$ cat src/rtl/fir_pkg.sv
// Shared types and helpers for the time-multiplexed FIR MAC engine.
// Holds default widths, the controller state encoding and the output
// round/saturate function used when a result is emitted.
package fir_pkg;

  localparam int DEF_DATA_W = 16;
  localparam int DEF_COEF_W = 16;
  localparam int DEF_TAPS   = 16;

  typedef enum logic [1:0] {IDLE, MAC, OUT} fir_state_t;

  // Round half up, then clamp to the signed range of data_w bits.
  // The accumulator is passed sign-extended to 64 bits so one function
  // serves every parameterisation.
  function automatic logic signed [63:0] sat_round(input logic signed [63:0] acc,
                                                   input int shift,
                                                   input int data_w);
    logic signed [63:0] rnd;
    logic signed [63:0] hi;
    logic signed [63:0] lo;
    rnd = (acc + (64'sd1 <<< (shift - 1))) >>> shift;
    hi  = (64'sd1 <<< (data_w - 1)) - 64'sd1;
    lo  = -(64'sd1 <<< (data_w - 1));
    if (rnd > hi) begin
      return hi;
    end else if (rnd < lo) begin
      return lo;
    end else begin
      return rnd;
    end
  endfunction

endpackage

$ cat src/rtl/fir_coef_bank.sv
// Purpose: TAPS x COEF_W coefficient register file, cleared on rst.
// Latency: write lands at the next clk edge; read is combinational.
// Backpressure: none; the caller gates we_i (writes only while idle).
// Ports: we_i/waddr_i/wdata_i write port, raddr_i/rdata_o read port.
module fir_coef_bank
  import fir_pkg::*;
#(
  parameter  int COEF_W = DEF_COEF_W,
  parameter  int TAPS   = DEF_TAPS,
  localparam int AW     = $clog2(TAPS)
) (
  input  logic                     clk,
  input  logic                     rst,
  input  logic                     we_i,
  input  logic [AW-1:0]            waddr_i,
  input  logic signed [COEF_W-1:0] wdata_i,
  input  logic [AW-1:0]            raddr_i,
  output logic signed [COEF_W-1:0] rdata_o
);

  logic signed [COEF_W-1:0] coef_q [TAPS];

  always_ff @(posedge clk) begin
    if (rst) begin
      for (int i = 0; i < TAPS; i++) begin
        coef_q[i] <= '0;
      end
    end else if (we_i && (int'(waddr_i) < TAPS)) begin
      // Out-of-range indices (non power-of-two TAPS) are dropped.
      coef_q[waddr_i] <= wdata_i;
    end
  end

  assign rdata_o = coef_q[raddr_i];

endmodule

$ cat src/rtl/fir_mac_engine.sv
// Purpose: single-multiplier FIR; one sample per sample_clk rising edge.
// Latency: y_valid pulses in the cycle after edge E0+TAPS+1 (E0 = rise seen).
// Backpressure: none; a rise while busy is dropped and flagged on overrun.
// Ports: clk/rst (sync, active-high); sample_clk strobe + sample_in;
//        coef_we/coef_addr/coef_wdata coefficient write (idle only);
//        y_out/y_valid result, busy (not IDLE), overrun (dropped sample).
module fir_mac_engine
  import fir_pkg::*;
#(
  parameter  int DATA_W    = DEF_DATA_W,
  parameter  int COEF_W    = DEF_COEF_W,
  parameter  int TAPS      = DEF_TAPS,
  parameter  int ACC_W     = DATA_W + COEF_W + $clog2(TAPS),
  parameter  int OUT_SHIFT = 15,
  localparam int AW        = $clog2(TAPS)
) (
  input  logic                     clk,
  input  logic                     rst,
  input  logic                     sample_clk,
  input  logic signed [DATA_W-1:0] sample_in,
  input  logic                     coef_we,
  input  logic [AW-1:0]            coef_addr,
  input  logic signed [COEF_W-1:0] coef_wdata,
  output logic signed [DATA_W-1:0] y_out,
  output logic                     y_valid,
  output logic                     busy,
  output logic                     overrun
);

  fir_state_t               state_q, state_d;
  logic                     sample_clk_q;
  logic signed [ACC_W-1:0]  acc_q, acc_d;
  logic [AW-1:0]            k_q, k_d;
  logic [AW-1:0]            wptr_q, wptr_d;
  logic [AW-1:0]            newest_q, newest_d;
  logic signed [DATA_W-1:0] y_q, y_d;
  logic                     y_valid_q, y_valid_d;
  logic                     overrun_q, overrun_d;
  logic                     dl_we;
  logic signed [DATA_W-1:0] delay_q [TAPS];

  logic                     rise;
  logic [AW:0]              idx_sum;
  logic [AW:0]              idx_wrap;
  logic [AW-1:0]            tap_idx;
  logic signed [DATA_W-1:0] x_tap;
  logic signed [COEF_W-1:0] h_tap;
  logic signed [DATA_W+COEF_W-1:0] prod;
  logic [AW-1:0]            wptr_next;

  // sample_clk already lives in the clk domain; a single register suffices.
  assign rise = sample_clk & ~sample_clk_q;

  // x[k] = delay[(newest - k) mod TAPS], done with one extra bit so that
  // any TAPS (not only powers of two) wraps correctly.
  assign idx_sum  = {1'b0, newest_q} + (AW+1)'(TAPS) - {1'b0, k_q};
  assign idx_wrap = (idx_sum >= (AW+1)'(TAPS)) ? idx_sum - (AW+1)'(TAPS) : idx_sum;
  assign tap_idx  = idx_wrap[AW-1:0];
  assign x_tap    = delay_q[tap_idx];
  assign prod     = x_tap * h_tap;

  assign wptr_next = (wptr_q == AW'(TAPS - 1)) ? '0 : wptr_q + AW'(1);

  fir_coef_bank #(
    .COEF_W (COEF_W),
    .TAPS   (TAPS)
  ) u_coef_bank (
    .clk     (clk),
    .rst     (rst),
    .we_i    (coef_we && (state_q == IDLE)),
    .waddr_i (coef_addr),
    .wdata_i (coef_wdata),
    .raddr_i (k_q),
    .rdata_o (h_tap)
  );

  always_comb begin
    state_d   = state_q;
    acc_d     = acc_q;
    k_d       = k_q;
    wptr_d    = wptr_q;
    newest_d  = newest_q;
    y_d       = y_q;
    y_valid_d = 1'b0;
    overrun_d = 1'b0;
    dl_we     = 1'b0;

    case (state_q)
      IDLE: begin
        if (rise) begin
          dl_we    = 1'b1;
          newest_d = wptr_q;
          wptr_d   = wptr_next;
          acc_d    = '0;
          k_d      = '0;
          state_d  = MAC;
        end
      end
      MAC: begin
        acc_d = acc_q + ACC_W'(prod);
        if (k_q == AW'(TAPS - 1)) begin
          k_d     = '0;
          state_d = OUT;
        end else begin
          k_d = k_q + AW'(1);
        end
      end
      OUT: begin
        y_d       = DATA_W'(sat_round(64'(acc_q), OUT_SHIFT, DATA_W));
        y_valid_d = 1'b1;
        state_d   = IDLE;
      end
      default: begin
        state_d = IDLE;
      end
    endcase

    // A rise that cannot be accepted is dropped; the running MAC continues.
    if (rise && (state_q != IDLE)) begin
      overrun_d = 1'b1;
    end
  end

  always_ff @(posedge clk) begin
    if (rst) begin
      state_q      <= IDLE;
      sample_clk_q <= 1'b0;
      acc_q        <= '0;
      k_q          <= '0;
      wptr_q       <= '0;
      newest_q     <= '0;
      y_q          <= '0;
      y_valid_q    <= 1'b0;
      overrun_q    <= 1'b0;
    end else begin
      state_q      <= state_d;
      sample_clk_q <= sample_clk;
      acc_q        <= acc_d;
      k_q          <= k_d;
      wptr_q       <= wptr_d;
      newest_q     <= newest_d;
      y_q          <= y_d;
      y_valid_q    <= y_valid_d;
      overrun_q    <= overrun_d;
    end
  end

  always_ff @(posedge clk) begin
    if (rst) begin
      for (int i = 0; i < TAPS; i++) begin
        delay_q[i] <= '0;
      end
    end else if (dl_we) begin
      delay_q[wptr_q] <= sample_in;
    end
  end

  assign y_out   = y_q;
  assign y_valid = y_valid_q;
  assign busy    = (state_q != IDLE);
  assign overrun = overrun_q;

endmodule
$ cat config.mk
export PLATFORM = ihp-sg13g2
export DESIGN_NAME = fir_mac_engine
export DESIGN_NICKNAME = d
export VERILOG_FILES = /design/src/rtl/fir_pkg.sv /design/src/rtl/fir_coef_bank.sv /design/src/rtl/fir_mac_engine.sv
export SDC_FILE = /design/constraint.sdc
export NUM_CORES = 2
export LEC_CHECK = 0
export ABC_AREA = 1
export ABC_CLOCK_PERIOD_IN_PS = 5450
export BUFFER_PORTS_ARGS = -buffer_cell sg13g2_buf_2
export CAP_MARGIN = 20
export CORE_AREA = 25 25 465 468
export CTS_CLUSTER_SIZE = 4
export DETAILED_ROUTE_END_ITERATION = 6
export DIE_AREA = 0 0 490 493
export PLACE_DENSITY_LB_ADDON = 0.05
export SLEW_MARGIN = 5
export SYNTH_ARGS = -nofsm -noshare
export SYNTH_HDL_FRONTEND = slang
export SYNTH_SLANG_ARGS = --single-unit
$ cat constraint.sdc
create_clock -name clk -period 5.45 [get_ports clk]
set_input_delay 1.09 -clock clk [delete_from_list [all_inputs] [get_ports clk]]
set_output_delay 1.09 -clock clk [all_outputs]
set_load 0.02 [all_outputs]
# After elaboration in Yosys (flattened, before gate mapping)
# Memory sizes are Yosys's and may differ from the RTL's. A register that Yosys moved wholly into a read port is not among the register bits.
# Cells that the tools add are included.
# op_classes
add_sub_neg	7
n_mul	1
magnitude_cmp	3
eq_ne	6
n_mux	32
n_bitwise	2
n_reduce_logical	10
# ops
op	n
$pmux W36 S2	1
$mux W16	4
$add A36 B16 Y37 const B	1
$add A36 B32 Y36	1
$mux W36	1
$mul A16 B16 Y32	1
$mux W4	8
$reduce_or A16 Y1	2
$gt A22 B16 Y1 const B	1
$lt A22 B16 Y1 const B	1
$mux W1	14
$add A4 B1 Y4 const B	2
$eq A4 B4 Y1 const B	2
$pmux W4 S2	1
$reduce_and A2 Y1	3
$add A4 B5 Y5 const B	1
$ge A5 B5 Y1 const B	1
$sub A5 B4 Y5	1
$mux W2	2
$ne A2 B2 Y1 const B	2
$pmux W2 S2	1
$reduce_bool A2 Y1	2
$sub A4 B1 Y4 const B	1
$eq A2 B1 Y1 const B	1
other kinds (5)	6
# word_totals
ff_bits	69
ram_bits	512
input_bits	40
out_inout_bits	19
wordCells	72
memories	2
# mem_list
memory	words	width	rd	rd_ports_with_merged_regs	wr	line	rtl
delay_q	16	16	1	0	16	fir_mac_engine.sv:40	logic signed [DATA_W-1:0] delay_q [TAPS];
u_coef_bank.coef_q	16	16	1	1	16	fir_coef_bank.sv:21	logic signed [COEF_W-1:0] coef_q [TAPS];

# Depth between registers and ports, before layout
# depth
depth_word	9
mapped_depth	66
depth_no_buf	62

# By module
# Synthesis repeated with hierarchy kept, for this count alone.
# hier_totals
hier_cells	6091
area_unflattened_um2	79251.7
# by_module_without_submodules
module	instances	cells_per_inst	area_each_um2
fir_mac_engine	1	4379	54775.4
fir_coef_bank	1	1712	24476.3

# Worst setup path after synthesis
# No wires, ideal clock.
# synth_timing
path_kind	reg2reg
start	reg k_q[0]
end	reg acc_q[34]
setup_ns	0.117
t_arrival_ns	4.439
t_required_ns	5.333
setup_slack_ns	0.894
stages_incl_launch_ff	54
n_path_buf	12
path_cell_list	dfrbpq_1 > buf_16 > xnor2_1 > buf_8 > buf_16 > buf_16 > buf_16 > buf_16 > buf_16 > buf_16 > buf_8 > buf_8 > a21oi_1 > nor2_1 > o21ai_1 > nand3_1 > nand2_1 > buf_4 > [18 not listed] > nand2_2 > nand2_2 > nand2_2 > nand2_2 > nand2_2 > nand2_2 > nand3_1 > nand2_2 > nand2_2 > nand2_2 > nand3_1 > nand2_2 > nand2_2 > nand2_2 > nand2_2 > nand3_1 > nand3_1 > nand2_2
# synth_via
elab_chain_cells	7
word_cells_on_any_way	8
# synth_rtl
element	line	rtl
start: declaration	fir_mac_engine.sv:33	logic [AW-1:0] k_q, k_d;
start signal: assignment	fir_mac_engine.sv:139	k_q <= k_d;
$sub A5 B4 Y5 *	fir_mac_engine.sv:56	assign idx_sum = {1'b0, newest_q} + (AW+1)'(TAPS) - {1'b0, k_q};
$sub A4 B1 Y4 / $ge A5 B5 Y1 (equally long branches)	fir_mac_engine.sv:57	assign idx_wrap = (idx_sum >= (AW+1)'(TAPS)) ? idx_sum - (AW+1)'(TAPS) : idx_sum;
$mux W4 *	fir_mac_engine.sv:57	
$mem_v2 Z16 W16 *	n/a	
$mul A16 B16 Y32 *	fir_mac_engine.sv:60	assign prod = x_tap * h_tap;
$add A36 B32 Y36 *	fir_mac_engine.sv:100	acc_d = acc_q + ACC_W'(prod);
$pmux W36 S2 *	fir_mac_engine.sv:88	case (state_q)
end signal: assignment	fir_mac_engine.sv:128	acc_q <= '0;
end signal: assignment	fir_mac_engine.sv:138	acc_q <= acc_d;
end: declaration	fir_mac_engine.sv:32	logic signed [ACC_W-1:0] acc_q, acc_d;
# Every way passes the cells marked *; elsewhere a longest branch is shown, timed or not.
# A chain may end at the register's enable or synchronous reset.

# Final worst setup path
# layout_timing
start	reg k_q[0]
end	reg acc_q[5]
# The elaborated chain is that of the path after synthesis.

==> reports/metrics.csv <==
metric;value;unit
clock_skew;0.0305;ns
overflow;0;
drv_fanout;1;
cts_num_sinks;585;
p_leak;6570;nW
crit_arrival;5.61;ns
dpl.hpwl;145;mm
p_comb_share;12.7;%
cp_max_fo;8;
core;193000;um^2
wire_per_inst;25.3;um
ys_seq_area_share;37.2;%
grt_pass1_vias;39600;
grt_usage;9.64;%
switching_share;20.7;%
gp_congestion;0.458;
required;5.73;ns
initial_core_util;40.0;%
fp.dieArea;242000;um^2
htree_num_levels;5;
rsz0062_at_grt;true;
hold_viol_final;0;
rr_startpoint;k_q[0]$_SDFFE_PP0P_;
regToRegSetupSlack;0.12;ns
setup_viol;0;
hp-class;reg2reg;
cts_tree;done;
synth_cells;5737;
drt-pass1-iter-count;5;
reg2reg_depth;60;
outcome;finished, violations left;
wl_metal2;93.8;mm
port_buffers;58;
totalPowerFinal;15.5;mW
ir_drop;0.0109;V
vias;39100;
syn-cell-area;77100;um^2
path_class;reg2reg;
numCtsBuffers;196;
yosys.area.top_type_share;37.2;%
grt_max_degree;17;
ys_types;36;
synth_area_leaders;dfrbpq_1 37%, nand2_1 11%, o21ai_1 9.7%;
pin_count;59;
cpPeakStageDelay;0.20;ns
crit_end;acc_q[5]$_SDFFE_PP0P_;
drc;0;
synth_largest_area_cell;dfrbpq_1;
clockBufferDepth;4;
drv_cap;0;
via_per_inst;5.39;
yosysWarningCount;1;
drt_wl_total;184;mm
clkPwrFrac;49.0;%
start_kind;flip-flop;
p_seq_share;38.4;%
synth-seq-cells;585;
antenna_left;0;
dieHeight;493;um
path_common_cell;buf_1;
wl_metal4;2.91;mm
p_int;12.3;mW
maxSlewViolCount;0;
mostFrequentLayoutCell;nand2_1;
die_w;490;um
tightest_slew;0.882;ns
violations;fanout limit;
max_freq;188;MHz
min_period;5.33;ns
final_area;95200;um^2
fin_crit_sh;97.8;%
grt_first_pass_wirelength;276;mm
slowest_stage;dfrbpq_2;
drt_iter0_drc;1707;
clk_pin_slew;0.02;ns
area_growth;23.5;%
min_from;delay_q[13][13]$_SDFFCE_PN0P_;
antenna_found_initial;1;
slew_headroom;64.8;%
final_cell_mix;1166 x nand2_1, 870 x buf_1, 820 x o21ai_1, 585 x tiehi, 580 x dfrbpq_1;
r2r_end;acc_q[5]$_SDFFE_PP0P_;
postCtsHoldBufs;0;
startpoint;k_q[0]$_SDFFE_PP0P_;
drive_gt1_share;9.10;%
rows;116;
taps;0;
endpoint_kind;flip-flop;
p_switching;3.20;mW
post_dp_cell_area;83700;um^2
clk-insertion-delay-late;0.42;ns
wl_metal3;86.8;mm
nets;7276;
p_per_area;162;nW/um^2
postSynthAreaPerCell;13.4;um^2
cts_root_buf;buf_16;
-- cell usage after synthesis (all sizes together) --
| master | instances |
|---|---|
| nand2 | 1295 |
| o21ai | 820 |
| dfrbpq | 585 |
| inv | 433 |
| a21oi | 399 |
| buf | 391 |
| nor2 | 357 |
| xor2 | 332 |
| xnor2 | 279 |
| nand3 | 272 |
| nor2b | 224 |
| nand2b | 112 |
| a21o | 94 |
| and2 | 94 |
| nand3b | 13 |
| or2 | 12 |
| a22oi | 9 |
| nor3 | 8 |
| a221oi | 3 |
| and3 | 2 |
| nand4 | 1 |
| nor4 | 1 |
| tiehi | 1 |
-- repair_timing --
item                       CTS  global route
resized for setup            0           196
setup buffers                0           146
setup endpoints to repair    0            14
-- state kept, by name (all words and copies together) (netlist names), named ones only --
name and cells:
delay_q 256, y_out 16, newest_q 4, u_coef_bank.coef_q 256, wptr_q 4, y_valid 1
k_q 4, overrun 1, acc_q 36, sample_clk_q 1, state_q 2
-- critical path: cells and delay by family (launching register included) --
| kind | cells | cell delay, ns |
|---|---|---|
| buffers and inverters | 40 | 3.05 |
| and+or+nand+nor | 9 | 0.68 |
| xor gates and xnor gates | 5 | 0.66 |
| AOI/OAI and AO/OA | 6 | 0.62 |
| DFF | 1 | 0.20 |
-- final cells by class --
cell class | instances | area (um^2)
multi-input cells | 4327 | 40700
flip-flops and latches | 585 | 28700
fillers | 11800 | 97400
repair buffers | 1108 | 9550
tie cells | 585 | 4250
clock inverters | 2 | 12.7
clock buffers | 209 | 9480
inverters | 433 | 2530
diodes | 2 | 10.9
-- worst min path at each step --
| stage | to | slack [ns] | cells past startpoint |
|---|---|---|---|
| 2_1_floorplan | u_coef_bank.coef_q[0][9]$_SDFFCE_PN0P_ | 0.27 | 2 |
| 3_3_place_gp | delay_q[8][10]$_SDFFCE_PN0P_ | 0.28 | 2 |
| 3_5_place_dp | delay_q[11][14]$_SDFFCE_PN0P_ | 0.28 | 2 |
| 4_1_cts | delay_q[8][9]$_SDFFCE_PN0P_ | 0.29 | 2 |
| 5_1_grt | u_coef_bank.coef_q[6][13]$_SDFFCE_PN0P_ | 0.29 | 2 |
| 6_report | delay_q[13][13]$_SDFFCE_PN0P_ | 0.28 | 2 |
-- metrics by stage --
stage | utilization [%] | TNS [ns] | hold WS (ns) | worst slack [ns] | std cells
4_1_cts | 48.4 | 0 | 0.286 | 0.0238 | 7106
5_1_grt | 49.4 | -0.910 | 0.295 | -0.289 | 7249
3_5_place_dp | 43.4 | 0 | 0.279 | 0.0492 | 6895
6_report | 49.4 | 0 | 0.283 | 0.120 | 7251
3_3_place_gp | 43.4 | 0 | 0.276 | 0.110 | 6895
2_1_floorplan | - | 0 | 0.266 | 0.894 | 6321
-- kinds of logic after synthesis --
kind of cell / after synthesis / synth area share, %
other: 1 / 0.00942
DFF: 585 / 37.2
xor gates and xnor gates: 611 / 11.5
AOI/OAI and AO/OA: 1325 / 16.1
buffers and inverters: 824 / 10.3
and+or+nand+nor: 2391 / 24.9
-- metal layers --
layer   vias up  share of wire, %  track usage (%)
Metal1    21200                 -                -
Metal2    17400                51             22.0
Metal3      419                47             16.9
Metal4        6               1.6           0.0633
Metal5        -             0.021                0
-- power by group through the flow --
stage / sequential (mW) / combinational, mW / clock, mW
floorplan: 5.96 / 1.38 / 0
CTS: 5.93 / 1.81 / 7.60
global route: 5.93 / 2.18 / 7.83
detailed placement: 5.97 / 1.80 / 0
global placement: 5.97 / 1.79 / 0
finish: 5.93 / 1.96 / 7.57
Power figures use the tool's default switching activity.
